[src/rtl/sm_mult_arbiter_if.sv]
// sm_mult_arbiter_if: bundles the two requester channels and the shared
// multiplier's start/done/operand/product signals.
//   req0/a0/b0, req1/a1/b1 : requester channels, held until the matching ack
//   ack0/ack1, prod, err   : result return, one-cycle ack per completed request
//   busy, gnt              : arbiter status
//   m_start/m_md/m_mr      : arbiter -> multiplier
//   m_done/m_prod          : multiplier -> arbiter
// Modport slave is the arbiter's view; master is the clients'/multiplier's view.
interface sm_mult_arbiter_if #(
   parameter int unsigned WIDTH = 4
);
   logic                 req0;
   logic [WIDTH-1:0]     a0;
   logic [WIDTH-1:0]     b0;
   logic                 req1;
   logic [WIDTH-1:0]     a1;
   logic [WIDTH-1:0]     b1;
   logic                 ack0;
   logic                 ack1;
   logic [2*WIDTH-1:0]   prod;
   logic                 err;
   logic                 busy;
   logic                 gnt;
   logic                 m_start;
   logic [WIDTH-1:0]     m_md;
   logic [WIDTH-1:0]     m_mr;
   logic                 m_done;
   logic [2*WIDTH-1:0]   m_prod;

   modport slave (
      input  req0, a0, b0, req1, a1, b1, m_done, m_prod,
      output ack0, ack1, prod, err, busy, gnt, m_start, m_md, m_mr
   );

   modport master (
      output req0, a0, b0, req1, a1, b1, m_done, m_prod,
      input  ack0, ack1, prod, err, busy, gnt, m_start, m_md, m_mr
   );
endinterface

[src/rtl/sm_mult_arbiter.sv]
// sm_mult_arbiter: shares one sequential multiplier between two requesters.
// Round-robin grant, operand capture, one-cycle start pulse, done wait with a
// watchdog, and a one-cycle ack to the granted requester.
// Ports:
//   clk : clock, all state changes on posedge
//   rst : asynchronous active-high reset
//   bus : sm_mult_arbiter_if.slave (requesters, results, status, multiplier link)
module sm_mult_arbiter #(
   parameter int unsigned WIDTH   = 4,
   parameter int unsigned TIMEOUT = 31
) (
   input logic             clk,
   input logic             rst,
   sm_mult_arbiter_if.slave bus
);
   localparam int unsigned CntW = $clog2(TIMEOUT + 1);
   localparam logic [CntW-1:0] CntMax = CntW'(TIMEOUT);

   typedef enum logic [1:0] {StIdle, StLaunch, StWait, StResp} state_e;

   state_e             state_q;
   logic               last_q;
   logic               gnt_q;
   logic               ack0_q;
   logic               ack1_q;
   logic               start_q;
   logic               busy_q;
   logic               err_q;
   logic [WIDTH-1:0]   md_q;
   logic [WIDTH-1:0]   mr_q;
   logic [2*WIDTH-1:0] prod_q;
   logic [CntW-1:0]    cnt_q;
   logic               win;

   // Tie goes to the requester that was not served last.
   assign win = (bus.req0 && bus.req1) ? ~last_q : bus.req1;

   // Outputs are registered alongside the state so they line up with it:
   // start only in LAUNCH, busy outside IDLE, ack only in RESP.
   always_ff @(posedge clk or posedge rst) begin
      if (rst) begin
         state_q <= StIdle;
         last_q  <= 1'b1;
         gnt_q   <= 1'b0;
         ack0_q  <= 1'b0;
         ack1_q  <= 1'b0;
         start_q <= 1'b0;
         busy_q  <= 1'b0;
         err_q   <= 1'b0;
         md_q    <= '0;
         mr_q    <= '0;
         prod_q  <= '0;
         cnt_q   <= '0;
      end else begin
         ack0_q  <= 1'b0;
         ack1_q  <= 1'b0;
         start_q <= 1'b0;
         unique case (state_q)
            StIdle: begin
               if (bus.req0 || bus.req1) begin
                  state_q <= StLaunch;
                  gnt_q   <= win;
                  md_q    <= win ? bus.a1 : bus.a0;
                  mr_q    <= win ? bus.b1 : bus.b0;
                  cnt_q   <= '0;
                  start_q <= 1'b1;
                  busy_q  <= 1'b1;
               end
            end
            // m_done is deliberately ignored here: it may still be high from
            // the previous operation until the multiplier sees the new start.
            StLaunch: begin
               state_q <= StWait;
            end
            StWait: begin
               if (bus.m_done) begin
                  prod_q  <= bus.m_prod;
                  err_q   <= 1'b0;
                  state_q <= StResp;
                  ack0_q  <= ~gnt_q;
                  ack1_q  <= gnt_q;
               end else if (cnt_q == CntMax) begin
                  prod_q  <= '0;
                  err_q   <= 1'b1;
                  state_q <= StResp;
                  ack0_q  <= ~gnt_q;
                  ack1_q  <= gnt_q;
               end else begin
                  cnt_q <= cnt_q + 1'b1;
               end
            end
            StResp: begin
               state_q <= StIdle;
               last_q  <= gnt_q;
               busy_q  <= 1'b0;
            end
            default: begin
               state_q <= StIdle;
            end
         endcase
      end
   end

   assign bus.ack0    = ack0_q;
   assign bus.ack1    = ack1_q;
   assign bus.prod    = prod_q;
   assign bus.err     = err_q;
   assign bus.busy    = busy_q;
   assign bus.gnt     = gnt_q;
   assign bus.m_start = start_q;
   assign bus.m_md    = md_q;
   assign bus.m_mr    = mr_q;
endmodule

[src/flat_wrapper.sv]
// flat-port wrapper written by rule: the top's interface ports become plain ports
module sm_mult_arbiter_flat 
#(
   parameter int unsigned WIDTH   = 4,
   parameter int unsigned TIMEOUT = 31
)
  (clk, rst, bus_req0, bus_a0, bus_b0, bus_req1, bus_a1, bus_b1, bus_m_done, bus_m_prod, bus_ack0, bus_ack1, bus_prod, bus_err, bus_busy, bus_gnt, bus_m_start, bus_m_md, bus_m_mr);
  sm_mult_arbiter_if #(.WIDTH(WIDTH)) bus_i ();
  input logic clk;
  input logic rst;
  input wire logic [$bits(bus_i.req0)-1:0] bus_req0;
  input wire logic [$bits(bus_i.a0)-1:0] bus_a0;
  input wire logic [$bits(bus_i.b0)-1:0] bus_b0;
  input wire logic [$bits(bus_i.req1)-1:0] bus_req1;
  input wire logic [$bits(bus_i.a1)-1:0] bus_a1;
  input wire logic [$bits(bus_i.b1)-1:0] bus_b1;
  input wire logic [$bits(bus_i.m_done)-1:0] bus_m_done;
  input wire logic [$bits(bus_i.m_prod)-1:0] bus_m_prod;
  output wire logic [$bits(bus_i.ack0)-1:0] bus_ack0;
  output wire logic [$bits(bus_i.ack1)-1:0] bus_ack1;
  output wire logic [$bits(bus_i.prod)-1:0] bus_prod;
  output wire logic [$bits(bus_i.err)-1:0] bus_err;
  output wire logic [$bits(bus_i.busy)-1:0] bus_busy;
  output wire logic [$bits(bus_i.gnt)-1:0] bus_gnt;
  output wire logic [$bits(bus_i.m_start)-1:0] bus_m_start;
  output wire logic [$bits(bus_i.m_md)-1:0] bus_m_md;
  output wire logic [$bits(bus_i.m_mr)-1:0] bus_m_mr;
  assign bus_i.req0 = bus_req0;
  assign bus_i.a0 = bus_a0;
  assign bus_i.b0 = bus_b0;
  assign bus_i.req1 = bus_req1;
  assign bus_i.a1 = bus_a1;
  assign bus_i.b1 = bus_b1;
  assign bus_i.m_done = bus_m_done;
  assign bus_i.m_prod = bus_m_prod;
  assign bus_ack0 = bus_i.ack0;
  assign bus_ack1 = bus_i.ack1;
  assign bus_prod = bus_i.prod;
  assign bus_err = bus_i.err;
  assign bus_busy = bus_i.busy;
  assign bus_gnt = bus_i.gnt;
  assign bus_m_start = bus_i.m_start;
  assign bus_m_md = bus_i.m_md;
  assign bus_m_mr = bus_i.m_mr;
  sm_mult_arbiter #(.WIDTH(WIDTH), .TIMEOUT(TIMEOUT)) u_core (.clk(clk), .rst(rst), .bus(bus_i));
endmodule
[config.mk]
export PLATFORM = ihp-sg13g2
export DESIGN_NAME = sm_mult_arbiter_flat
export DESIGN_NICKNAME = d
export VERILOG_FILES = /design/src/rtl/sm_mult_arbiter_if.sv /design/src/rtl/sm_mult_arbiter.sv /design/src/flat_wrapper.sv
export SDC_FILE = /design/constraint.sdc
export NUM_CORES = 1
export LEC_CHECK = 0
export ABC_AREA = 1
export BUFFER_PORTS_ARGS = -buffer_cell sg13g2_buf_2
export CORE_MARGIN = 30
export CORE_UTILIZATION = 44
export CTS_BUF_LIST = sg13g2_buf_8
export CTS_CLUSTER_SIZE = 4
export DETAILED_ROUTE_END_ITERATION = 7
export GPL_ROUTABILITY_DRIVEN = 0
export GPL_TIMING_DRIVEN = 0
export PLACE_DENSITY = 0.75
export SLEW_MARGIN = 20
export SYNTH_ARGS = -nofsm -noshare
export SYNTH_HDL_FRONTEND = slang
export SYNTH_SLANG_ARGS = --single-unit
[constraint.sdc]
create_clock -name clk -period 0.85 [get_ports clk]
set_clock_uncertainty 0.05 [all_clocks]
set_input_delay 0.0425 -clock clk [delete_from_list [all_inputs] [get_ports clk]]
set_output_delay 0.0425 -clock clk [all_outputs]
set_load 0.02 [all_outputs]
==> impl_summary.log, run 1 <==
[metrics] number of max-fanout violations in the final report: 0
[metrics] logic depth of the worst register-to-register path: 8
[metrics] total wire length: 6497 um
[metrics] post-route core utilization: 71.50%
[metrics] average cell area after synthesis: about 16 sq um
[metrics] Synth Cell Area: between 2000 and 2500 sq um
[metrics] count of distinct cell types in the synthesized netlist: 21
[metrics] most common library cell in the layout ignoring fill and taps: buf_2
[metrics] Non-Filler Instances: ~260
[metrics] FF-to-FF Start: u_core.cnt_q[0]
[metrics] Synthesis Warnings: 1
[metrics] class of the most critical setup path: reg2reg
[metrics] Metal3 routed WL: 3169 um
[metrics] clock-pin slew on the worst setup and hold paths: ~20 ps
[metrics] total count of max-transition violations in the final report: 0
[metrics] Cell Count Post-Placement: 209
[metrics] Num Clock Sinks: 30
[metrics] wire length per cell after detailed routing: 25.18 um
[metrics] sequential-to-total area share from yosys stat: between 60% and 70%
[metrics] post-layout instance area: 3796 sq um
[metrics] number of nets produced by synthesis: 178
[metrics] status: finished with violations
[metrics] Synth Instances: 149
[metrics] GRT Util Overall: 4.721%
[metrics] DP HPWL: 4357 um
[metrics] DRC: 0
[metrics] Max Freq: 967.4 MHz
[metrics] critical path required time: 850 ps
[metrics] RSZ-0062 raised after global routing: true
[metrics] post-detailed-route via-to-cell ratio: about 5.2
[metrics] buffer cell driving the clock tree root: buf_8
[metrics] number of buffers inserted by port buffering: 50
[metrics] total clock buffers created by CTS: 9
[metrics] Placement Cell Area: between 2000 and 3000 sq um
[metrics] global-route wire length before repair: 8928 um
[metrics] highest net fanout along the worst path: 5
[metrics] total of fill cells in the finished design: between 200 and 250
[metrics] Multi-input gate area: 834.6 sq um
[metrics] reg-to-reg endpoint: u_core.cnt_q[2]
[metrics] Critical Path Source Type: flop
[metrics] grt total ovfl: 0
[metrics] Metal4 routed WL: 133 um
[metrics] Worst setup startpoint: u_core.cnt_q[0]
[metrics] largest net degree at the start of global routing: 9
[metrics] CTS HTree Levels: 3
[metrics] final worst-path setup slack: -183.7 ps
[metrics] Final Net Count: 287
[metrics] post-detailed-route count of antenna-violating nets: 0
[metrics] TritonCTS clock tree: done
[metrics] worst slew pin tran: 236.2 ps
[metrics] type of element capturing the critical path: flop
[metrics] area inside the core boundary: 5309 sq um
[metrics] number of buffers on the longest clock path: 2
[metrics] Placement Rows: 19
[metrics] setup slack of the most critical reg-to-reg path: -180 ps
[metrics] insertion delay of the later-clocked pin in the worst-skew pair: roughly 170 ps
[metrics] Total Power: 6.119 mW
[metrics] power per cell area: 1612 nW/um^2
[metrics] hold path start: bus_m_prod[3]
[metrics] peak supply drop: approximately 13 mV
[metrics] hold path depth: 3
[metrics] die outline area: 18,070 sq um
[metrics] violation count after the first detailed-routing iteration: 43
[metrics] critical path arrival: 1030 ps
[metrics] number of global-route vias before repair: 1,318
[metrics] width of the die: ~130 um
[metrics] Max Cap Viol: 0
[metrics] Detailed Routing Iterations Pass 1: 4
[metrics] number of hold-slack violations in the final timing report: 0
[metrics] fraction of the cycle the final worst path needs: 121.6%
[metrics] register cell area after layout: 1477 sq um
[metrics] final antenna diode count: 0
[metrics] number of tap cells inserted: 0
[metrics] total number of vias: 1,353
[metrics] Die H: 134.4 um
[metrics] final setup TNS: -3391 ps
[metrics] post-layout minimum cycle time: around 1000 ps
[metrics] violated checks: setup timing
[metrics] initial antenna violation count: 0
[metrics] leading cell types in the layout, fill and taps excluded: 54 x buf_2, 26 x inv_1, 26 x dfrbpq_1
[metrics] sum of routed wire segments on Metal2: 3195 um
[metrics] starting density of the core: 45.90%
[metrics] synthesis-to-layout area growth: 55.77%
[metrics] share of final-layout standard cells stronger than drive strength 1: 39.15%
[metrics] Leak: around 130 nW
[metrics] number of endpoints failing setup at the final stage: 27
[metrics] I/O pins: 51
[metrics] Relative slew margins: 90.58%
[metrics] Hold Crit Endpoint: u_core.bus.prod[3]
[metrics] Hold WC Path Type: in2reg
[metrics] Seq cells post-synth: 30
==> critical path, cell delays in order (launching register included) <==
cell      delay (ps)
dfrbpq_2         190
nand2_2           60
nor2b_2           70
nand3_1          120
nand3_1           90
buf_4            120
nand2_2          120
nand2_2           60
nand2_2           50
==> flip-flops by register name, summed over array words and instances (netlist names), 2 cells and up <==
signal,count
u_core.bus.prod,8
u_core.cnt_q,5
u_core.bus.m_md,4
u_core.bus.m_mr,4
u_core.state_q,2
==> how the worst max path moves through the flow <==
stage	cells after the start	end
2_1_floorplan	7	u_core.bus.ack0
3_3_place_gp	2	u_core.bus.m_md[0]
3_5_place_dp	8	u_core.bus.prod[2]
4_1_cts	6	u_core.bus.prod[2]
5_1_grt	8	u_core.cnt_q[2]
6_report	8	u_core.cnt_q[2]
==> metrics by stage <==
stage / hold slack (ps) / setup WS [ps]
after detailed placement: 161.0 / -448.7
after floorplan: 91.89 / -48.82
final: 3.703 / -183.7
after global placement: 159.2 / -230.3
after global routing: 9.414 / -242.3
after CTS: 2.120 / -142.7
==> power breakdown <==
part	internal, mW	total, mW	switching [mW]
Combinational	0.970	2.05	1.08
Clock	0.781	1.18	0.402
Sequential	2.70	2.89	0.184
Total	4.45	6.12	1.66
==> routing by layer <==
layer	part of all wire [%]	track usage, %	up-vias
Metal1	-	-	722
Metal2	49	10.72	608
Metal3	49	8.393	23
Metal4	2.0	0	0
Metal5	0	0	-
==> what timing repair did <==
item / CTS / global route
hold endpoints to repair: 13 / 0
resized for setup: 22 / 19
endpoints found under the setup margin: 26 / 28
pin swaps: 5 / 7
setup buffers: 14 / 12
cloned: 0 / 0
hold buffers: 13 / 0
==> synth_stat cells, drive strengths merged <==
master  count  area, sq um
o21ai      12        108.9
inv        27        159.7
and2        1        9.072
nand4       1        10.89
nand3       7        63.50
nor3        2        18.14
a22oi       8        86.79
nor2b       4        47.17
nor2        9        72.58
dfrbpq     30         1470
nand2      34        257.6
buf         3        23.59
a21o        1        12.70
a21oi      10        96.16
==> kinds of logic (layout without fill, tap and decap cells) <==
group                  count (synthesis)  count (layout)  share of synthesized area (%)
AND/OR/NAND/NOR                       58              58                          19.66
AO/OA/AOI/OAI                         31              31                          12.50
flip-flops                            30              30                          60.32
buffers and inverters                 30             139                          7.521
==> final cells by class <==
| cell class | count | share of cell area [%] |
|---|---|---|
| sequential | 30 | 38.91 |
| timing repair buffer | 98 | 27.58 |
| multi-input combinational | 89 | 21.99 |
| clock buffer | 9 | 5.593 |
| inverter | 27 | 4.398 |
| buffer | 3 | 1.243 |
| clock inverter | 2 | 0.2868 |
Power figures use the tool's default switching activity.
==> run 2: changes to the inputs <==
CAP_MARGIN = 20   (was default)
CORE_ASPECT_RATIO = 0.8   (was default)
==> run 2 against run 1 <==
Effect of this change:
- the run still ends with setup timing unresolved
- die area is 0.30% higher
- sequential cell count stayed put
- worst hold slack worse by 1.0 ps
- power is 2.1% higher
- clock power is 5% higher
- critical path depth stayed put
- via count is 0.89% higher
- sequential share of layout area is 0.28 points lower
- global-route usage is 0.30 points higher
- clock-buffer cell count stayed put
- utilization is 0.56 points higher
==> impl_summary.log, run 2 (synthesis results as in run 1) <==
[metrics] Metal3 global-route usage: 7.619% (-0.77 points)
[metrics] number of buffers on the longest clock path: 2 (unchanged)
[metrics] I/O pins: 51 (unchanged)
[metrics] most common library cell in the layout ignoring fill and taps: buf_2
[metrics] Non-Filler Instances: 264 (+2.3%)
[metrics] largest net degree at the start of global routing: 9 (unchanged)
[metrics] flip-flop count of the largest register after layout: 8 (unchanged)
[metrics] Leak: 124.6 nW (-2.9%)
[metrics] class of the most critical setup path: reg2reg
[metrics] fraction of the cycle the final worst path needs: 121.3% (-0.29 points)
[metrics] critical path arrival: 1030 ps (about the same)
[metrics] Hold WC Path Type: in2reg
[metrics] Relative slew margins: 90.96% (+0.38 points)
[metrics] hold path depth: 3 (unchanged)
[metrics] Worst Hold Slack: 2.692 ps (-1.011 ps)
[metrics] DP HPWL: 4477 um (+2.7%)
[metrics] post-detailed-route count of antenna-violating nets: 0 (unchanged)
[metrics] total clock buffers created by CTS: 9 (unchanged)
[metrics] global-route wire length before repair: 9676 um (+8.4%)
[metrics] starting density of the core: 45.93% (about the same)
[metrics] post-route core utilization: 72.06% (+0.56 points)
[metrics] FF-to-FF Start: u_core.state_q[1]
[metrics] synthesis-to-layout area growth: 56.89%
[metrics] most congested layer reported by global routing: Metal2
[metrics] buffer cell driving the clock tree root: buf_8
[metrics] grt total ovfl: 0 (unchanged)
[metrics] logic depth of the worst register-to-register path: 8 (unchanged)
[metrics] post-layout minimum cycle time: 1031 ps (-2.496 ps)
[metrics] final antenna diode count: 0 (unchanged)
[metrics] final worst-path setup slack: -181.2 ps (+2.496 ps)
[metrics] number of hold-slack violations in the final timing report: 0 (unchanged)
[metrics] Detailed Routing Iterations Pass 1: 4 (unchanged)
[metrics] width of the die: 143.2 um (+6.5%)
[metrics] Die H: 126.6 um (-5.8%)
[metrics] wire length per cell after detailed routing: 25.71 um (+2.1%)
[metrics] die outline area: 18,120 sq um (+0.30%)
[metrics] Num Clock Sinks: 30 (unchanged)
[metrics] initial antenna violation count: 0 (unchanged)
[metrics] worst slew pin tran: 226.8 ps (-9.439 ps)
[metrics] CTS HTree Levels: 3 (unchanged)
[metrics] GR Util Metal4: 0% (unchanged)
[metrics] number of endpoints failing setup at the final stage: 28 (+3.7%)
[metrics] Hold Crit Endpoint: u_core.bus.prod[5]
[metrics] total number of vias: 1,365 (+0.89%)
[metrics] TritonCTS clock tree: done
[metrics] Total Power: 6.247 mW (+2.1%)
[metrics] insertion delay of the later-clocked pin in the worst-skew pair: 170 ps (about the same)
[metrics] reg-to-reg endpoint: u_core.cnt_q[2]
[metrics] post-layout instance area: 3823 sq um (+0.72%)
[metrics] RSZ-0062 raised after global routing: true
[metrics] Metal2 global-route usage: 13.01% (+2.3 points)
[metrics] Cell Count Post-Placement: 210 (+0.48%)
[metrics] Max Cap Viol: 0 (unchanged)
[metrics] setup slack of the most critical reg-to-reg path: -180 ps (about the same)
[metrics] number of global-route vias before repair: 1,386 (+5.2%)
[metrics] hold path start: bus_m_prod[5]
[metrics] Critical Path Source Type: flop
[metrics] final setup TNS: -3937 ps (-545.9 ps)
[metrics] clock-pin slew on the worst setup and hold paths: 30 ps (about the same)
[metrics] GRT Util Overall: 5.016% (+0.30 points)
[metrics] violated checks: setup timing
[metrics] Max Freq: 969.7 MHz (+0.24%)
[metrics] number of tap cells inserted: 0 (unchanged)
[metrics] total wire length: 6788 um (+4.5%)
[metrics] critical path required time: 850 ps (about the same)
[metrics] number of buffers inserted by port buffering: 50 (unchanged)
[metrics] Placement Cell Area: 2976 sq um (+0.24%)
[metrics] total count of max-transition violations in the final report: 0 (unchanged)
[metrics] Final Net Count: 288 (+0.35%)
[metrics] DRC: 0 (unchanged)
[metrics] leading cell types in the layout, fill and taps excluded: 54 x buf_2, 31 x inv_1, 28 x buf_1
[metrics] post-detailed-route via-to-cell ratio: 5.170 (-1.4%)
[metrics] peak supply drop: 21.01 mV (+64%)
[metrics] share of final-layout standard cells stronger than drive strength 1: 39.39% (+0.25 points)
[metrics] number of max-fanout violations in the final report: 0 (unchanged)
[metrics] Placement Rows: 17 (-2)
[metrics] violation count after the first detailed-routing iteration: 95 (+120%)
[metrics] highest net fanout along the worst path: 6 (+1)
[metrics] status: finished with violations
[metrics] type of element capturing the critical path: flop
[metrics] power per cell area: 1634 nW/um^2 (+1.4%)
[metrics] area inside the core boundary: 5305 sq um (about the same)
[metrics] post-placement setup slack: -437.5 ps (+11.25 ps)
-- run 2: final cells by class --
type | instances | area [sq um]
flip-flops and latches | 30 | 1477
inverters | 27 | 159.7
plain buffers | 3 | 56.25
clock buffers | 9 | 212.3
fillers | 248 | 1482
repair buffers | 99 | 1027
clock inverters | 7 | 38.10
multi-input cells | 89 | 852.8
-- run 2: where the power goes --
part / internal (mW) / total (mW) / switching [mW]
Clock: 0.800 / 1.24 / 0.440
Combinational: 0.981 / 2.10 / 1.12
Sequential: 2.70 / 2.90 / 0.200
-- run 2: critical path, stage by stage, from the launching register on --
cell      delay, ps
dfrbpq_2        180
nor2b_2         140
buf_2           110
buf_1            70
nand3_1          80
buf_4           110
nand2_2          70
nand2_1          60
nand2_1          40
-- run 2: repair_timing --
item,CTS,global route
pin swaps,9,7
cloned,0,0
hold buffers,10,0
resized for setup,31,11
endpoints found under the hold margin,10,0
setup buffers,25,6
setup endpoints to repair,26,28
-- run 2: how the worst max path moves through the flow --
stage | slack [ps] | startpoint | cells past startpoint | end
after floorplan | -50 | u_core.state_q[1] | 7 | u_core.bus.ack0
after global placement | -220 | rst | 2 | u_core.cnt_q[2]
after detailed placement | -440 | u_core.state_q[1] | 8 | u_core.bus.prod[4]
after CTS | -130 | u_core.state_q[1] | 6 | u_core.bus.prod[4]
after global routing | -240 | u_core.cnt_q[0] | 8 | u_core.cnt_q[2]
final | -180 | u_core.state_q[1] | 8 | u_core.cnt_q[2]
-- run 2: layer usage --
layer / vias up / routed length [um]
Metal4: 0 / 143
Metal3: 42 / 2803
Metal2: 594 / 3841
Metal1: 729 / -
Metal5: - / 0
==> run 3: changes to the inputs <==
ABC_AREA = default   (was 1)
==> run 3 against run 2 <==
Effect of this change:
- sequential share of layout area grew 3.3 points
- first-iteration DRC count fell by 25%
- register-to-register slack better by 70 ps
- the flow still finishes with violations (setup timing)
- sequential cell count did not move
- global-route usage is 0.65 points lower
- worst setup slack better by 73 ps
- via count shrank 16%
- maximum frequency increased by 7.6%
- combinational power is 6% lower
- highest routed layer unchanged
- synthesized cell count is 24% lower
- critical path type unchanged
==> impl_summary.log, run 3 <==
[metrics] status: finished with violations
[metrics] violated checks: setup timing
[metrics] GRT Util Overall: 4.366% (-0.65 points)
[metrics] Num Clock Sinks: 30 (unchanged)
[metrics] clock-pin slew on the worst setup and hold paths: 30 ps (about the same)
[metrics] sequential-to-total area share from yosys stat: 60.27% (about the same)
[metrics] number of max-fanout violations in the final report: 0 (unchanged)
[metrics] total number of vias: 1,140 (-16%)
[metrics] Critical-path top delay cell: dfrbpq_2
[metrics] Max Cap Viol: 0 (unchanged)
[metrics] buffer cell driving the clock tree root: buf_8
[metrics] worst slew pin tran: 225.7 ps (-1.040 ps)
[metrics] count of distinct cell types in the synthesized netlist: 21 (unchanged)
[metrics] Synth Instances: 113 (-24%)
[metrics] Max Freq: 1043 MHz (+7.6%)
[metrics] violation count after the first detailed-routing iteration: 71 (-25%)
[metrics] average cell area after synthesis: 21.58 sq um (+32%)
[metrics] I/O pins: 51 (unchanged)
[metrics] Non-Filler Instances: 211 (-20%)
[metrics] critical path cell sequence: and2_2, buf_1, buf_8, nand4_1, a21oi_2, a21o_1
[metrics] wire length per cell after detailed routing: 27.23 um (+5.9%)
[metrics] starting density of the core: 45.96% (about the same)
[metrics] area inside the core boundary: 5305 sq um (unchanged)
[metrics] die outline area: 18,130 sq um (about the same)
[metrics] initial antenna violation count: 0 (unchanged)
[metrics] number of buffers on the longest clock path: 2 (unchanged)
[metrics] number of nets produced by synthesis: 142 (-20%)
[metrics] share of final-layout standard cells stronger than drive strength 1: 41.71% (+2.3 points)
[metrics] fraction of the cycle the final worst path needs: 112.8% (-8.6 points)
[metrics] final setup TNS: -1841 ps (+2096 ps)
[metrics] leading cell types in the layout, fill and taps excluded: 54 x buf_2, 24 x dfrbpq_1, 23 x buf_1
[metrics] power per cell area: 1751 nW/um^2 (+7.2%)
[metrics] RSZ-0062 raised after global routing: true
[metrics] total count of max-transition violations in the final report: 0 (unchanged)
[metrics] CTS HTree Levels: 3 (unchanged)
[metrics] global-route wire length before repair: 8438 um (-13%)
[metrics] share of Yosys cell area claimed by the top area cell type: 60.27% (about the same)
[metrics] number of buffers inserted by port buffering: 50 (unchanged)
[metrics] most common library cell in the layout ignoring fill and taps: buf_2
[metrics] total clock buffers created by CTS: 9 (unchanged)
[metrics] number of hold-slack violations in the final timing report: 0 (unchanged)
[metrics] Seq cells post-synth: 30 (unchanged)
[metrics] highest net fanout along the worst path: 3 (-3)
[metrics] Synth Cell Area: 2439 sq um (about the same)
[metrics] DRC: 0 (unchanged)
[metrics] flip-flop count of the largest register after layout: 8 (unchanged)
[metrics] most common cell in the synthesized netlist: dfrbpq_1
[metrics] Metal2 global-route usage: 11.68% (-1.3 points)
[metrics] final antenna diode count: 0 (unchanged)
[metrics] commonest cells in the netlist: 30 x dfrbpq_1, 16 x mux2_1, 11 x a21o_1
[metrics] Final Net Count: 235 (-18%)
[metrics] number of global-route vias before repair: 1,240 (-11%)
[metrics] number of tap cells inserted: 0 (unchanged)
[metrics] cell taking the most area after synthesis: dfrbpq_1
[metrics] Detailed Routing Iterations Pass 1: 4 (unchanged)
[metrics] delay contributed by the slowest stage of the critical path: 180 ps (about the same)
[metrics] type of element capturing the critical path: flop
[metrics] class of the most critical setup path: reg2reg
[metrics] critical path required time: 850 ps (about the same)
[metrics] synth top area cells: dfrbpq_1 60%, mux2_1 12%, a21o_1 5.7%, and2_1 3.7%, mux2_2 2.5%
[metrics] Cell Count Post-Placement: 172 (-18%)
[metrics] post-route core utilization: 66.48% (-5.6 points)
[metrics] largest net degree at the start of global routing: 9 (unchanged)
[metrics] post-detailed-route via-to-cell ratio: 5.403 (+4.5%)
[metrics] peak supply drop: 19.81 mV (-5.7%)
[metrics] number of endpoints failing setup at the final stage: 25 (-11%)
[metrics] predominant post-synthesis flop cell: dfrbpq_1
[metrics] CTS hold repair buffers: 0 (-10)
[metrics] Metal3 global-route usage: 6.349% (-1.3 points)
[metrics] Synthesis Warnings: 1 (unchanged)
[metrics] cell type group with the largest total delay on the critical path: compound AO/OA/AOI/OAI gates
[metrics] Die H: 126.6 um (about the same)
[metrics] DP HPWL: 4352 um (-2.8%)
[metrics] GR Util Metal4: 0% (unchanged)
[metrics] most congested layer reported by global routing: Metal2
[metrics] total wire length: 5746 um (-15%)
[metrics] Multi-input gate area: 921.7 sq um (+8.1%)
[metrics] post-layout instance area: 3527 sq um (-7.7%)
[metrics] Placement Cell Area: 2977 sq um (about the same)
[metrics] Leak: 139.6 nW (+12%)
[metrics] Hold WC Path Type: in2reg
[metrics] total of fill cells in the finished design: 253 (+2.0%)
[metrics] critical path arrival: 960 ps (-70 ps)
[metrics] width of the die: 143.2 um (about the same)
[metrics] Relative slew margins: 91.00% (about the same)
[metrics] Critical Path Source Type: flop
[metrics] post-detailed-route count of antenna-violating nets: 0 (unchanged)
[metrics] Crit path buffers/inverters: 2 (-1)
[metrics] insertion delay of the later-clocked pin in the worst-skew pair: 170 ps (about the same)
[metrics] Placement Rows: 17 (unchanged)
[metrics] post-layout minimum cycle time: 958.4 ps (-72.86 ps)
[metrics] post-placement setup slack: -371.0 ps (+66.52 ps)
[metrics] TritonCTS clock tree: done
[metrics] grt total ovfl: 0 (unchanged)
[metrics] register cell area after layout: 1481 sq um (+0.25%)
[metrics] final worst-path setup slack: -108.4 ps (+72.86 ps)
[metrics] synthesis-to-layout area growth: 44.64%
[run 3: cell count changes after synthesis, sizes merged, moves of 6 or more]
| cell | change |
|---|---|
| nand2 | -30 |
| inv | -23 |
| a21o | +10 |
| and2 | +10 |
| o21ai | -6 |
| a22oi | -8 |
| a21oi | -7 |
| mux2 | +19 |
[run 3: routing by layer]
| metal | wire (um) | part of all wire [%] |
|---|---|---|
| Metal2 | 3375 | 59 |
| Metal3 | 2237 | 39 |
| Metal4 | 134 | 2.3 |
| Metal5 | 0 | 0 |
[run 3: repair_timing]
action	CTS	global route
gates resized for setup	17	10
pin swaps	9	6
endpoints found under the setup margin	26	34
endpoints found under the hold margin	0	0
setup buffers	20	8
[run 3: per-stage QoR]
step / hold slack (ps) / power [mW]
6_report: 44.32 / 6.176
5_1_grt: 33.86 / 6.463
4_1_cts: 36.05 / 6.127
3_5_place_dp: 220.3 / 4.627
3_3_place_gp: 216.9 / 4.533
2_1_floorplan: 143.2 / 3.977
[run 3: worst reg2reg max path: stages (launching register included)]
cell      delay, ps
dfrbpq_2        180
and2_2          100
buf_1            80
buf_8            70
nand4_1         120
a21oi_2         120
a21o_1          120
[run 3: final timing paths]
check	slack, ps	cells after the start	endpoint	from
worst min register to register	240	2	u_core.bus.err	u_core.bus.err
worst max register to register	-110	6	u_core.cnt_q[2]	u_core.cnt_q[0]
max in group asynchronous	100	5	u_core.state_q[0]	rst
min in group asynchronous	180	3	u_core.bus.prod[7]	rst
worst max-delay path	-110	6	u_core.cnt_q[2]	u_core.cnt_q[0]
worst min-delay path	40	3	u_core.bus.prod[2]	bus_m_prod[2]
[run 3: cells by family after synthesis]
kind of cell	synth area share, %
multiplexers	14.36
AND/OR/NAND/NOR	12.87
buffers and inverters	2.827
AO/OA/AOI/OAI	9.077
flip-flops	60.27
XOR/XNOR	0.5952
[run 3: cell type report]
class / instances / share of cell area, %
sequential: 30 / 41.98
multi-input combinational: 75 / 26.13
timing repair buffer: 83 / 22.79
clock buffer: 9 / 6.019
buffer: 3 / 1.337
clock inverter: 7 / 1.080
inverter: 4 / 0.6687
[run 3: power by group]
part	switching, mW	internal, mW
Clock	0.441	0.800
Sequential	0.210	2.76
Combinational	0.899	1.07
